## src/rtl/router_out_arbiter.sv

```systemverilog
// -----------------------------------------------------------------------------
// router_out_arbiter
//
// Packet-level switch allocator and output stage for one output port of the
// 4-port wormhole router. It arbitrates round-robin among inputs whose
// head-of-line flit is a HEAD targeting this output. The grant is held from
// HEAD to TAIL. The granted input's flits pass into a registered output with a
// valid/ready handshake.
//
// Flit format (FLIT_SIZE = 19):
//   [18] valid, [17:16] type (0 HEAD, 1 TAIL, 2 BODY, 3 NONE), [15:0] payload
//
// Ports:
//   clk          clock
//   rst          asynchronous, active-high reset
//   req_i        per-input request: head-of-line flit is routed here
//   flit_i       flattened head-of-line flits, input i at [i*FLIT_SIZE +: FLIT_SIZE]
//   pop_o        one-hot, combinational: flit of input i consumed this cycle
//   grant_o      one-hot current owner, zero when IDLE
//   out_flit_o   registered output flit
//   out_valid_o  out_flit_o is valid
//   out_ready_i  downstream accepts out_flit_o
//   state_o      IDLE=0, ROUTING=1 (never entered), ACTIVE=2, WAITING=3
//   err_o        sticky protocol error
//
// Optional feature: define ROUTER_ARB_WATCHDOG_EN to add a WAITING-state
// watchdog. The watchdog forces a release and sets err_o after WD_TIMEOUT
// stalled cycles.
// -----------------------------------------------------------------------------
module router_out_arbiter #(
    parameter int NUM_OF_PORTS = 4,
    parameter int FLIT_SIZE    = 19,
    parameter int NUM_OF_FLITS = 4,
    parameter int WD_TIMEOUT   = 64
) (
    input  logic                              clk,
    input  logic                              rst,
    input  logic [NUM_OF_PORTS-1:0]           req_i,
    input  logic [NUM_OF_PORTS*FLIT_SIZE-1:0] flit_i,
    output logic [NUM_OF_PORTS-1:0]           pop_o,
    output logic [NUM_OF_PORTS-1:0]           grant_o,
    output logic [FLIT_SIZE-1:0]              out_flit_o,
    output logic                              out_valid_o,
    input  logic                              out_ready_i,
    output logic [1:0]                        state_o,
    output logic                              err_o
);

    localparam int PW = (NUM_OF_PORTS > 1) ? $clog2(NUM_OF_PORTS) : 1;
    localparam int CW = (NUM_OF_FLITS > 1) ? $clog2(NUM_OF_FLITS) : 1;

    typedef enum logic [1:0] {
        IDLE    = 2'd0,
        ROUTING = 2'd1,
        ACTIVE  = 2'd2,
        WAITING = 2'd3
    } state_t;

    typedef enum logic [1:0] {
        TYPE_HEAD = 2'd0,
        TYPE_TAIL = 2'd1,
        TYPE_BODY = 2'd2,
        TYPE_NONE = 2'd3
    } flit_type_t;

    state_t                  state;
    logic [NUM_OF_PORTS-1:0] grant;
    logic [PW-1:0]           gidx;
    logic [PW-1:0]           ptr;
    logic [CW-1:0]           cnt;
    logic [FLIT_SIZE-1:0]    out_flit;
    logic                    out_valid;
    logic                    err;

    logic [NUM_OF_PORTS-1:0] eligible;
    logic [PW-1:0]           cand;
    logic [PW-1:0]           winner;
    logic                    found;
    logic [FLIT_SIZE-1:0]    cur_flit;
    flit_type_t              cur_type;
    logic                    load;
    logic                    pop_fire;
    logic                    last_flit;
    logic                    proto_err;
    logic                    wd_expire;
    logic                    release_now;

    // Only a valid HEAD may open a packet; other request types are ignored.
    for (genvar i = 0; i < NUM_OF_PORTS; i++) begin : g_elig
        assign eligible[i] = req_i[i]
                           && flit_i[i*FLIT_SIZE + FLIT_SIZE - 1]
                           && (flit_i[i*FLIT_SIZE + FLIT_SIZE - 3 +: 2] == TYPE_HEAD);
    end

    // Round-robin scan starting at ptr: the first eligible input wins.
    // NOTE: every variable written in always_comb gets a default first, so no latch is inferred.
    always_comb begin
        found  = 1'b0;
        winner = '0;
        cand   = '0;
        for (int k = 0; k < NUM_OF_PORTS; k++) begin
            cand = PW'((int'(ptr) + k) % NUM_OF_PORTS);
            if (!found && eligible[cand]) begin
                found  = 1'b1;
                winner = cand;
            end
        end
    end

    assign cur_flit  = flit_i[int'(gidx)*FLIT_SIZE +: FLIT_SIZE];
    assign cur_type  = flit_type_t'(cur_flit[FLIT_SIZE-2 -: 2]);
    assign load      = !out_valid || out_ready_i;
    assign pop_fire  = ((state == ACTIVE) || (state == WAITING))
                     && req_i[gidx] && cur_flit[FLIT_SIZE-1] && load;
    assign last_flit = (cnt == CW'(NUM_OF_FLITS - 1));

    // A HEAD inside a packet, or a full-length packet without a TAIL.
    assign proto_err = pop_fire && (((cur_type == TYPE_HEAD) && (cnt != '0))
                                 || (last_flit && (cur_type != TYPE_TAIL)));

`ifdef ROUTER_ARB_WATCHDOG_EN
    localparam int WW = $clog2(WD_TIMEOUT + 1);
    logic [WW-1:0] wd_cnt;

    // Counts stalled WAITING cycles. The cycle that would reach WD_TIMEOUT
    // releases the grant instead.
    assign wd_expire = (state == WAITING) && !pop_fire && (wd_cnt == WW'(WD_TIMEOUT - 1));

    always_ff @(posedge clk or posedge rst) begin
        if (rst) begin
            wd_cnt <= '0;
        end else if ((state == WAITING) && !pop_fire && !wd_expire) begin
            wd_cnt <= wd_cnt + 1'b1;
        end else begin
            wd_cnt <= '0;
        end
    end
`else
    assign wd_expire = 1'b0;
`endif

    // The grant is dropped on a TAIL or on forced termination. The output
    // register drains on its own.
    assign release_now = (pop_fire && ((cur_type == TYPE_TAIL) || last_flit)) || wd_expire;

    // NOTE: sequential state uses non-blocking assignments so all registers update together at the edge.
    always_ff @(posedge clk or posedge rst) begin
        if (rst) begin
            state     <= IDLE;
            grant     <= '0;
            gidx      <= '0;
            ptr       <= '0;
            cnt       <= '0;
            out_flit  <= '0;
            out_valid <= 1'b0;
            err       <= 1'b0;
        end else begin
            if (proto_err || wd_expire) begin
                err <= 1'b1;
            end

            if (pop_fire) begin
                out_flit  <= cur_flit;
                out_valid <= 1'b1;
            end else if (load) begin
                out_valid <= 1'b0;
            end

            case (state)
                IDLE: begin
                    if (found) begin
                        grant <= NUM_OF_PORTS'(1) << winner;
                        gidx  <= winner;
                        state <= ACTIVE;
                    end
                end
                ACTIVE, WAITING: begin
                    if (release_now) begin
                        state <= IDLE;
                        grant <= '0;
                        ptr   <= PW'((int'(gidx) + 1) % NUM_OF_PORTS);
                        cnt   <= '0;
                    end else if (pop_fire) begin
                        state <= ACTIVE;
                        cnt   <= cnt + 1'b1;
                    end else if (load) begin
                        // The flit is absent and the output has room, so park.
                        state <= WAITING;
                    end
                end
                default: state <= IDLE;
            endcase
        end
    end

    assign pop_o       = pop_fire ? grant : '0;
    assign grant_o     = grant;
    assign out_flit_o  = out_flit;
    assign out_valid_o = out_valid;
    assign state_o     = state;
    assign err_o       = err;

endmodule

```

## config.mk

```make
export PLATFORM = asap7
export DESIGN_NAME = router_out_arbiter
export DESIGN_NICKNAME = d
export VERILOG_FILES = /design/src/rtl/router_out_arbiter.sv
export SDC_FILE = /design/constraint.sdc
export NUM_CORES = 1
export LEC_CHECK = 0
export BUFFER_PORTS_ARGS = -buffer_cell BUFx4_ASAP7_75t_R
export CAP_MARGIN = 40
export CORE_MARGIN = 0.75
export CORE_UTILIZATION = 55
export CORNER = TC
export CTS_BUF_LIST = BUFx2_ASAP7_75t_R
export CTS_CLUSTER_SIZE = 24
export DETAILED_ROUTE_END_ITERATION = 12
export PLACE_DENSITY = 0.93
export SLEW_MARGIN = 5
export SYNTH_ARGS = -nofsm -noshare
export SYNTH_HDL_FRONTEND = slang
export SYNTH_SLANG_ARGS = --single-unit
```

## constraint.sdc

```tcl
# times in ps, capacitances in fF
create_clock -name clk -period 479 [get_ports clk]
set_input_delay 95.8 -clock clk [delete_from_list [all_inputs] [get_ports clk]]
set_output_delay 95.8 -clock clk [all_outputs]
set_load 2 [all_outputs]
```

## asap7_excerpts/config.mk

```make
# From asap7/config.mk (excerpt)
# The design's config.mk overrides what is set with ?=.
export DONT_USE_CELLS          = *x1p*_ASAP7* *xp*_ASAP7*
export DONT_USE_CELLS          += SDF* ICG*
export IO_PLACER_H             ?= M4
export IO_PLACER_V             ?= M5
export PLACE_DENSITY ?= 0.60
export MIN_ROUTING_LAYER       ?= M2
export MIN_CLK_ROUTING_LAYER   ?= M4
export MAX_ROUTING_LAYER       ?= M7
```

## asap7_excerpts/tech.lef

```lef
# From asap7/lef/asap7_tech_1x_201209.lef (excerpt)
LAYER M1
  TYPE ROUTING ;
  DIRECTION VERTICAL ;
  PITCH 0.036 ;
  WIDTH 0.018 ;
END M1
LAYER M2
  TYPE ROUTING ;
  DIRECTION HORIZONTAL ;
  WIDTH 0.018 ;
  PITCH 0.045 0.036 ;
END M2
LAYER M3
  TYPE ROUTING ;
  DIRECTION VERTICAL ;
  PITCH 0.036 ;
  WIDTH 0.018 ;
END M3
LAYER M4
  TYPE ROUTING ;
  DIRECTION HORIZONTAL ;
  PITCH 0.048 ;
  WIDTH 0.024 ;
END M4
LAYER M5
  TYPE ROUTING ;
  DIRECTION VERTICAL ;
  PITCH 0.048 ;
  WIDTH 0.024 ;
END M5
LAYER M6
  TYPE ROUTING ;
  DIRECTION HORIZONTAL ;
  PITCH 0.064 ;
  WIDTH 0.032 ;
END M6
LAYER M7
  TYPE ROUTING ;
  DIRECTION VERTICAL ;
  PITCH 0.064 ;
  WIDTH 0.032 ;
  TYPE ROUTING ;
  DIRECTION VERTICAL ;
END M7
# From asap7/lef/asap7sc7p5t_28_R_1x_220121a.lef (excerpt)
SITE asap7sc7p5t
  CLASS CORE ;
  SIZE 0.054 BY 0.270 ;
END asap7sc7p5t
```

## asap7_excerpts/setRC.tcl

```tcl
# From asap7/setRC.tcl (excerpt)
# Resistance in kohm and capacitance in fF, per um of wire. Final timing uses extracted values instead.
set_layer_rc -layer M2 -resistance 4.62311E-02 -capacitance 1.84542E-01
set_layer_rc -layer M3 -resistance 3.63251E-02 -capacitance 1.53955E-01
set_layer_rc -layer M4 -resistance 2.03083E-02 -capacitance 1.89434E-01
set_layer_rc -layer M5 -resistance 1.93005E-02 -capacitance 1.71593E-01
set_layer_rc -layer M6 -resistance 1.18619E-02 -capacitance 1.76146E-01
set_layer_rc -layer M7 -resistance 1.25311E-02 -capacitance 1.47030E-01
set_wire_rc -signal -resistance 3.23151E-02 -capacitance 1.73323E-01
set_wire_rc -clock -resistance 5.13971E-02 -capacitance 1.44549E-01
```

## asap7_excerpts/cells.lib

```liberty
/* An excerpt, not the whole library; the values are those that the flow read. It holds, for a
   selection of cell families, the type with the most total area after synthesis of run 1. It also
   covers part of the worst setup path after layout of run 1. Some of that path's arcs have their
   delay table, with only the index points near the path's slews and loads. Of an arc's conditions,
   only those that set its delay on the path are kept. Further tables are examples, with their first
   few index points only. All files have the units and conditions of the first. Other cells,
   attributes and tables are omitted. */
/* asap7/lib/NLDM/asap7sc7p5t_AO_RVT_TT_nldm_211120.lib.gz */
library (asap7sc7p5t_AO_RVT_TT_nldm_211120) {
  delay_model : table_lookup;
  capacitive_load_unit (1,ff);
  leakage_power_unit : "1pW";
  time_unit : "1ps";
  voltage_unit : "1V";
  input_threshold_pct_fall : 50;
  input_threshold_pct_rise : 50;
  nom_temperature : 25;
  nom_voltage : 0.7;
  output_threshold_pct_fall : 50;
  output_threshold_pct_rise : 50;
  slew_lower_threshold_pct_fall : 10;
  slew_lower_threshold_pct_rise : 10;
  slew_upper_threshold_pct_fall : 90;
  slew_upper_threshold_pct_rise : 90;
  operating_conditions (PVT_0P7V_25C) {
    process : 1;
    temperature : 25;
    voltage : 0.7;
  }
  lu_table_template (delay_template_7x7_x1) {
    variable_1 : input_net_transition;
    variable_2 : total_output_net_capacitance;
  }
  power_lut_template (power_template_7x7_x1) {
    variable_1 : input_transition_time;
    variable_2 : total_output_net_capacitance;
  }
  cell (AO21x1_ASAP7_75t_R) {
    area : 0.08748;
    leakage_power () {
      value : 121.333;
    }
    pin (Y) {
      direction : output;
      function : "(A1 * A2) + (B)";
      internal_power () {
        related_pin : "B";
        when : "(!A1 * !A2)";
        rise_power (power_template_7x7_x1) {
          index_1 ("5, 10");
          index_2 ("0.72, 1.44, 2.88");
          values ( \
            "0.101072, 0.105126, 0.108445", \
            "0.096912, 0.100737, 0.104178" \
          );
        }
      }
    }
    pin (A1) {
      direction : input;
      capacitance : 0.556025;
    }
    pin (A2) {
      direction : input;
      capacitance : 0.57002;
    }
    pin (B) {
      direction : input;
      capacitance : 0.570737;
    }
  }
  cell (AO221x1_ASAP7_75t_R) {
    area : 0.1458;
    pin (Y) {
      direction : output;
      function : "(A1 * A2) + (B1 * B2) + (C)";
      timing () {
        related_pin : "B2";
        timing_sense : positive_unate;
        timing_type : combinational;
        when : "(A1 * !A2 * B1 * !C)";
        cell_fall (delay_template_7x7_x1) {
          index_1 ("10, 20, 40");
          index_2 ("1.44, 2.88");
          values ( \
            "32.323, 38.2752", \
            "35.1808, 41.1322", \
            "41.0643, 47.0071" \
          );
        }
      }
    }
    pin (A1) {
      direction : input;
      capacitance : 0.47191;
    }
    pin (A2) {
      direction : input;
      capacitance : 0.437606;
    }
    pin (B1) {
      direction : input;
      capacitance : 0.517836;
    }
    pin (B2) {
      direction : input;
      capacitance : 0.484954;
    }
    pin (C) {
      direction : input;
      capacitance : 0.481658;
    }
  }
}
/* asap7/lib/NLDM/asap7sc7p5t_INVBUF_RVT_TT_nldm_220122.lib.gz */
library (asap7sc7p5t_INVBUF_RVT_TT_nldm_211120) {
  lu_table_template (delay_template_7x7_x1) {
    variable_1 : input_net_transition;
    variable_2 : total_output_net_capacitance;
  }
  cell (BUFx4_ASAP7_75t_R) {
    area : 0.10206;
    pin (Y) {
      direction : output;
      function : "A";
      timing () {
        related_pin : "A";
        timing_sense : positive_unate;
        timing_type : combinational;
        cell_rise (delay_template_7x7_x1) {
          index_1 ("5, 10");
          index_2 ("2.88, 5.76, 11.52");
          values ( \
            "23.7587, 27.5835, 34.109", \
            "25.4088, 29.4016, 35.8348" \
          );
        }
      }
    }
    pin (A) {
      direction : input;
      capacitance : 0.538751;
    }
  }
}
/* asap7/lib/NLDM/asap7sc7p5t_SEQ_RVT_TT_nldm_220123.lib */
library (asap7sc7p5t_SEQ_RVT_TT_nldm_220123) {
  lu_table_template (delay_template_7x7) {
    variable_1 : input_net_transition;
    variable_2 : total_output_net_capacitance;
  }
  power_lut_template (passive_power_template_7x1) {
    variable_1 : input_transition_time;
  }
  cell (DFFASRHQNx1_ASAP7_75t_R) {
    area : 0.37908;
    leakage_power () {
      value : 288.555;
    }
    pin (QN) {
      direction : output;
      function : "IQN";
      timing () {
        related_pin : "CLK";
        timing_sense : non_unate;
        timing_type : rising_edge;
        cell_fall (delay_template_7x7) {
          index_1 ("20, 40, 80");
          index_2 ("5.76, 11.52, 23.04");
          values ( \
            "85.7377, 107.359, 146.133", \
            "91.4094, 113.046, 151.79", \
            "99.6339, 121.274, 160.028" \
          );
        }
      }
    }
    pin (CLK) {
      direction : input;
      capacitance : 0.462899;
      internal_power () {
        when : "(!D * !RESETN * !SETN * !QN)";
        rise_power (passive_power_template_7x1) {
          index_1 ("5, 10");
          values ( \
            "0.267014, 0.264108" \
          );
        }
      }
    }
    pin (D) {
      direction : input;
      capacitance : 0.561679;
    }
    pin (RESETN) {
      direction : input;
      capacitance : 0.73979;
    }
    pin (SETN) {
      direction : input;
      capacitance : 1.07945;
    }
    ff (IQN,IQNN) {
      clear : "!SETN";
      clocked_on : "CLK";
      next_state : "!D";
      preset : "!RESETN";
    }
  }
}
/* asap7/lib/NLDM/asap7sc7p5t_SIMPLE_RVT_TT_nldm_211120.lib.gz */
library (asap7sc7p5t_SIMPLE_RVT_TT_nldm_211120) {
  lu_table_template (delay_template_7x7_x1) {
    variable_1 : input_net_transition;
    variable_2 : total_output_net_capacitance;
  }
  cell (AND2x2_ASAP7_75t_R) {
    area : 0.08748;
    leakage_power () {
      value : 149.786;
    }
    pin (Y) {
      direction : output;
      function : "(A * B)";
      timing () {
        related_pin : "B";
        timing_sense : positive_unate;
        timing_type : combinational;
        cell_fall (delay_template_7x7_x1) {
          index_1 ("80, 160");
          index_2 ("1.44, 2.88");
          values ( \
            "39.9316, 43.3393", \
            "52.7046, 56.5145" \
          );
        }
      }
    }
    pin (A) {
      direction : input;
      capacitance : 0.483326;
    }
    pin (B) {
      direction : input;
      capacitance : 0.526322;
    }
  }
  cell (NOR3x1_ASAP7_75t_R) {
    area : 0.16038;
    pin (Y) {
      direction : output;
      function : "(!A * !B * !C)";
      timing () {
        related_pin : "B";
        timing_sense : negative_unate;
        timing_type : combinational;
        cell_rise (delay_template_7x7_x1) {
          index_1 ("10, 20, 40");
          index_2 ("2.88, 5.76");
          values ( \
            "21.4323, 32.8065", \
            "24.1091, 35.5244", \
            "28.8839, 40.5982" \
          );
        }
      }
    }
    pin (A) {
      direction : input;
      capacitance : 1.31584;
    }
    pin (B) {
      direction : input;
      capacitance : 1.27821;
    }
    pin (C) {
      direction : input;
      capacitance : 1.2352;
    }
  }
}
```

======== Cells and area after synthesis of run 1, for the excerpt's cell types ========
cells by type
  cell                           count  area (µm²)
  DFFASRHQNx1                    33     12.510
  AO21x1                         53     4.636
  AND2x2                         46     4.024
  NOR3x1                         2      0.321
  AO221x1                        1      0.146
  types not in the excerpt (26)  153    14.230
  total                          288    35.867

======== Cell delays on the worst setup path of the routed design of run 1 ========
Extracted parasitics: loads include the wires, and delays are computed at the effective capacitance, not at the whole load.
start of the path
  kind .................................... register to output
  clock arrival at the launching flip-flop .. 51.1 ps
arcs
  cell         arc      edge in and out  wire delay to the input (ps)  input slew (ps)  load (fF)  cell delay (ps)  output arrival (ps)
  DFFASRHQNx1  CLK->QN  rise->fall       0.0                           30.4             9.18       100.9            152.0
  AND2x2       B->Y     fall->fall       0.4                           82.7             0.93       39.1             191.6
  AO221x1      B2->Y    fall->fall       0.1                           11.1             1.97       34.8             226.5
  NOR3x1       B->Y     fall->rise       0.1                           21.1             4.23       29.6             256.1
  AND2x2       B->Y     rise->rise       0.5                           46.5             0.78       28.6             285.2
  BUFx4        A->Y     rise->rise       0.1                           10.0             2.13       24.3             309.6
at the end point
  arrival ................................. 309.8 ps
  data required time ...................... 383.2 ps
  setup slack ............................. 73.4 ps

==> impl_metrics.tcl, run 1 <==
set metrics [dict create \
    hold_violations 0 \
    wl_per_cell_um 1.756 \
    finClkSkew_ps 4.309 \
    end_kind "output pin" \
    clkTransAtPathRegs_ps 31 \
    holdBufCountCts 0 \
    register_area_um2 12.51 \
    cts_tree "done" \
    cts_buffer_depth 2 \
    ys_seq_area_share_pct 34.88 \
    gr-total-overflow 0 \
    die_area_um2 91.68 \
    worst_r2r_endpoint "grant_o[0]$_DFFE_PP0P_" \
    cts_made_buffers 5 \
    postCtsResizedCells 0 \
    yosys.cell_types.count 31 \
    hp-start "out_flit_o[18]$_DFFE_PP0P_" \
    via_per_inst 6.600 \
    io_pins 114 \
    core_region_area_um2 63.00 \
    drc 0 \
    leakage_nw 41.01 \
    grt.total_usage_pct 11.84 \
    stdcell_count 487 \
    synth_top_area_share_pct 34.88 \
    critPathMaxFanout 13 \
    worst_pin_slew_ps 154.1 \
    reg2regPathDepth 6 \
    cap_viol_max_count 0 \
    p_total_mw 0.5941 \
    ir_drop_v 0.003197 \
    yosys.area.top_type "DFFASRHQNx1" \
    critPathArrivalTime_ps 310 \
    grt_pass1_wl_mm 1.367 \
    start_kind "flip-flop" \
    max_freq_mhz 2466 \
    firstDrtPassIters 3 \
    fin_nets 511 \
    path_cells "AND2x2 > AO221x1 > NOR3x1 > AND2x2 > BUFx4" \
    clock_latency_ps 52 \
    powerDensity_nw_per_um2 11870 \
    holdPathStages 1 \
    htree_num_levels 2 \
    die_y_um 9.575 \
    worstPathRequired_ps 383 \
    synthArstFlopShare_pct 100.0 \
    grt_start_max_net_pins 38 \
    syn-cell-area_um2 35.87 \
    antenna_left 0 \
    fin_crit_sh_pct 84.67 \
    syn_avg_cell_area_um2 0.1245 \
    placedInstanceArea_um2 49.51 \
    crit_top_cell "AND2x2" \
    finalMaxSlewViolations 0 \
    port-buffer-count 113 \
    holdCritPathClass "reg2reg" \
    initialDrtViolationCount 83 \
    yosysWarningCount 1 \
    status "completed" \
    area_delta_synth_final_pct 39.59 \
    ys_ff_latch 33 \
    cts_root_buf "BUFx2" \
    cpPeakStageDelay_ps 101 \
    final_util_pct 79.47 \
    synthFlopType "DFFASRHQNx1" \
    path_depth 5 \
    final_common_cell "BUFx4" \
    path_class "reg2out" \
    rows 29 \
    whs_endpoint "out_flit_o[18]$_DFFE_PP0P_" \
    fill_cells 348 \
    cts_sinks 33 \
    rsz0062_at_grt "no" \
    slew_headroom_pct 51.84 \
    reg2reg_from "gidx[1]$_DFFE_PP0P_" \
    synthTopCellsByArea "DFFASRHQNx1 35%, AO21x1 13%, AND2x2 11%" \
    reg2reg_slack_ps 119 \
    dp_hpwl_um 669.4 \
    stdcell_area_um2 50.07 \
    period_needed_ps 405.6 \
    cp_slowest_cell "DFFASRHQNx1" \
    vias 3214 \
    drive_above_1_share_pct 54.08 \
    drt_wl_total_um 855 \
    cts_setup_buffers 0 \
    cp_top_family "flip-flops" \
    finalSetupViolCount 0 \
    placed_cells 479 \
    fin_setup_tns_ps 0 \
    die_x_um 9.575 \
    routabilityCongestion 0.5497 \
    initial_utilization_pct 56.93 \
    cp_num_buf_inv 1 \
    num_antenna_cells 0 \
    netlist_instances 288 \
    multiInputGateArea_um2 20.12 \
    layout_common_cells "113 x BUFx4, 53 x AO21x1, 46 x AND2x2" \
    grt_pass1_vias 3111 \
]
==> worst max path at each step <==
| stage | startpoint | to | slack, ps |
|---|---|---|---|
| after floorplan | gidx[0]$_DFFE_PP0P_ | pop_o[0] | 151 |
| after global placement | req_i[0] | pop_o[3] | 122 |
| after detailed placement | req_i[0] | pop_o[1] | 121 |
| after CTS | gidx[0]$_DFFE_PP0P_ | pop_o[1] | 71 |
| after global routing | gidx[0]$_DFFE_PP0P_ | pop_o[0] | 61 |
| final | gidx[0]$_DFFE_PP0P_ | pop_o[1] | 73 |
==> final cells by class <==
class / instances / share of cell area (%)
tie: 33 / 2.883
clock inverter: 2 / 0.2330
clock buffer: 6 / 0.8736
multi-input combinational: 198 / 40.19
sequential: 33 / 24.99
inverter: 38 / 3.378
timing repair buffer: 119 / 24.08
tap: 58 / 3.378
==> registers in the layout (all words and copies together), names as in the netlist <==
register	cells
state_o	2
out_valid_o	1
grant_o	4
cnt	2
gidx	2
err_o	1
ptr	2
out_flit_o	19
==> report_power, final <==
group          total (mW)  switching, mW  internal (mW)
clock              0.0415         0.0278         0.0137
combinational       0.396          0.185          0.211
sequential          0.157         0.0244          0.133
==> metal layers <==
| metal | wire length, um | vias to the layer above | global-route usage [%] |
|---|---|---|---|
| M1 | - | 1224 | - |
| M2 | 262 | 1655 | 23.82 |
| M3 | 417 | 274 | 25.03 |
| M4 | 125 | 61 | 4.550 |
| M5 | 50 | 0 | 4.279 |
| M6 | 0 | 0 | 0 |
| M7 | 0 | - | 0 |
==> cells in the mapped netlist, drive strengths merged, types with 2 or more instances <==
cell type,count
AOI22,2
AND2,46
OAI21,2
NOR3,2
INV,38
BUF,18
AO211,2
NOR2,12
DFFASRHQN,33
AND3,3
AO21,53
AO32,5
OA211,21
OA21,5
OR3,2
AOI211,7
AOI21,3
OR2,19
OA33,2
NAND2,6
==> kinds of logic after synthesis <==
family / Yosys count / share of synthesized area [%]
xor+xnor: 1 / 0.4472
buf+inv: 56 / 8.902
compound gates: 107 / 33.29
flops: 33 / 34.88
simple gates: 90 / 22.36
other cells: 1 / 0.1220
==> metrics by stage <==
stage          hold slack [ps]  setup slack, ps
2_1_floorplan            53.90            150.8
3_3_place_gp             56.06            122.1
3_5_place_dp             56.22            120.7
4_1_cts                  54.95            71.25
5_1_grt                  56.90            60.83
6_report                 55.29            73.42
==> worst reg2reg max path: cells and delay by family, from the launching register on <==
kind / cells / stage delay (ps)
AOI/OAI and AO/OA: 4 / 182
DFF: 1 / 64
buffers and inverters: 2 / 97
(Power assumes the default switching activity.)
==> run 2: changes to the inputs <==
- ABC_AREA: unset -> 1
- CORE_UTILIZATION: 55 -> 52
- PLACE_DENSITY: 0.93 -> 0.88
- clock period: 479 -> 420 ps (I/O delays scaled with it)
==> run 2 against run 1 <==
Net effect: sequential share of layout area shrank 1.3 points; die area is 10% higher; flip-flop and latch count is the same; clock skew up 0.94 ps; critical endpoint is now pop_o[2].
==> impl_metrics.tcl, run 2 <==
set metrics [dict create \
    dp_slack_ps 60.03 \
    critPathMaxFanout 20 \
    slew_headroom_pct 69.62 \
    holdCritPathClass "reg2reg" \
    die_y_um 10.05 \
    yosysMostFrequentCell "NOR2x1" \
    yosys.cell_types.count 32 \
    worst_r2r_endpoint "out_flit_o[1]$_DFFE_PP0P_" \
    yosysWarningCount 1 \
    reg2reg_from "gidx[1]$_DFFE_PP0P_" \
    crit_start "gidx[1]$_DFFE_PP0P_" \
    grt.total_usage_pct 11.12 \
    end_kind "output pin" \
    grt_pass1_vias 3227 \
    ys_ff_latch 33 \
    final_common_cell "BUFx4" \
    crit_top_cell "AND2x2" \
    yosys.area.top_type "DFFASRHQNx1" \
    dr.max_layer_used "M5" \
    grt_start_max_net_pins 34 \
    cts_tree "done" \
    htree_num_levels 2 \
    finClkSkew_ps 5.251 \
    ir_drop_v 0.005053 \
    critPathArrivalTime_ps 309 \
    num_antenna_cells 0 \
    stdcell_count 504 \
    rows 31 \
    largest_reg_flops 19 \
    via_per_inst 6.377 \
    finalMaxSlewViolations 0 \
    drt_wl_total_um 895 \
    gr-total-overflow 0 \
    cts_root_buf "BUFx2" \
    hold_violations 0 \
    firstDrtPassIters 4 \
    netlist_instances 294 \
    io_pins 114 \
    leakage_nw 38.49 \
    cts_sinks 33 \
    vias 3214 \
    dp_hpwl_um 751.4 \
    finalSetupViolCount 0 \
    initial_utilization_pct 53.25 \
    worst_pin_slew_ps 97.21 \
    path_class "reg2out" \
    wl_per_cell_um 1.776 \
    worstPathRequired_ps 336 \
    syn-cell-area_um2 38.03 \
    path_cells "AND2x6 > AND2x2 > OR3x1 > NOR2x2 > AND2x2 > BUFx4" \
    cts_buffer_depth 2 \
    clkTransAtPathRegs_ps 33 \
    synth_top_area_share_pct 32.90 \
    rsz0062_at_grt "no" \
    drc 0 \
    cts_made_buffers 5 \
    core_region_area_um2 71.41 \
    drive_above_1_share_pct 35.97 \
    grt_pass1_wl_mm 1.430 \
    cp_slowest_cell "DFFASRHQNx1" \
    fin_nets 524 \
    antenna_left 0 \
    placed_cells 493 \
    layout_common_cells "113 x BUFx4, 43 x NOR2x1, 38 x INVx1" \
    start_kind "flip-flop" \
    wl_m4_um 82 \
    wl_m2_um 290 \
    area_delta_synth_final_pct 38.65 \
    initialDrtViolationCount 45 \
    reg2reg_slack_ps 62 \
    cpPeakStageDelay_ps 83 \
    timing.critical_path.to "pop_o[2]" \
    wl_m3_um 437 \
    clock_latency_ps 52 \
    synthTopCellsByArea "DFFASRHQNx1 33%, NOR2x1 9.9%, OAI21x1 8.0%" \
    holdBufCountCts 0 \
    cap_viol_max_count 0 \
    die_x_um 10.05 \
    fin_setup_tns_ps 0 \
    synthArstFlopShare_pct 100.0 \
    synth_commonest_cells "43 x NOR2x1, 38 x INVx1, 33 x DFFASRHQNx1" \
    ys_seq_area_share_pct 32.90 \
    period_needed_ps 393.1 \
    setup_ws_ps 26.88 \
    fin_crit_sh_pct 93.60 \
    routabilityCongestion 0.5863 \
    port-buffer-count 113 \
    p_total_mw 0.8382 \
    max_freq_mhz 2544 \
    reg2regPathDepth 8 \
    synthFlopType "DFFASRHQNx1" \
    status "completed" \
    die_area_um2 101.0 \
    syn_avg_cell_area_um2 0.1293 \
    powerDensity_nw_per_um2 15900 \
]
-- run 2: changes by cell type after synthesis, moves of 17 or more --
cell and delta:
AND2x2 -34, AOI21x1 +17, OR2x2 -18, OAI21x1 +24, OA211x2 -21, AO21x1 -35, AO22x1 +17, NAND2x1 +20
NOR2x1 +31
-- run 2: layout make-up --
type                    instances  area, um2
repair buffers                122      12.32
inverters                      43      2.027
tie cells                      33      1.443
fillers                       408      18.69
clock buffers                   5     0.3645
clock inverters                 3     0.1750
multi-input cells             203      22.07
well taps                      62      1.808
flip-flops and latches         33      12.51
-- run 2: power breakdown --
group / internal, mW / total, mW / switching, mW
logic: 0.262 / 0.609 / 0.347
clock network: 0.0140 / 0.0455 / 0.0315
registers: 0.149 / 0.184 / 0.0348
-- run 2: layer usage --
layer  GRT usage (%)  up-vias
M6                 0        0
M4             2.902       91
M3             23.41      243
M1                 -     1252
M5             5.115        0
M7                 0        -
M2             22.77     1628
-- run 2: through the flow --
step           hold WS [ps]  utilization (%)  area [um2]
2_1_floorplan         53.51                -       39.42
3_3_place_gp          55.77            72.66       51.89
3_5_place_dp          55.85            72.66       51.89
4_1_cts               54.96            73.54       52.52
5_1_grt               58.45            73.83       52.72
6_report              54.99            73.83       52.72
-- run 2: kinds of logic after synthesis --
kind of cell,after synthesis,synth area share [%]
AND/OR/NAND/NOR,97,24.62
AO/OA/AOI/OAI,104,32.59
adder cells (fa/ha/maj),1,0.3451
flip-flops,33,32.90
other,1,0.1150
XOR/XNOR,1,0.4218
buffers and inverters,57,9.011
-- run 2: worst min-delay path by stage --
stage                                          start                    endpoint  slack [ps]  cells past startpoint
after detailed placement  out_flit_o[18]$_DFFE_PP0P_  out_flit_o[18]$_DFFE_PP0P_          56                      1
after floorplan                    err_o$_DFFE_PP0P_           err_o$_DFFE_PP0P_          54                      1
after global routing               err_o$_DFFE_PP0P_           err_o$_DFFE_PP0P_          58                      1
after CTS                 out_flit_o[18]$_DFFE_PP0P_  out_flit_o[18]$_DFFE_PP0P_          55                      1
final                     out_flit_o[18]$_DFFE_PP0P_  out_flit_o[18]$_DFFE_PP0P_          55                      1
after global placement             err_o$_DFFE_PP0P_           err_o$_DFFE_PP0P_          56                      1
-- run 2: repair_timing --
item / in CTS / in global routing
pin swaps: 0 / 1
setup endpoints to repair: 4 / 4
cloned: 0 / 0
resized for setup: 0 / 1
hold endpoints to repair: 0 / 0
setup buffers: 1 / 2
-- run 2: critical path: cells and delay by family (launching register included) --
kind	cells	cell delay, ps
and+or+nand+nor	5	147
DFF	1	83
buffers and inverters	1	24
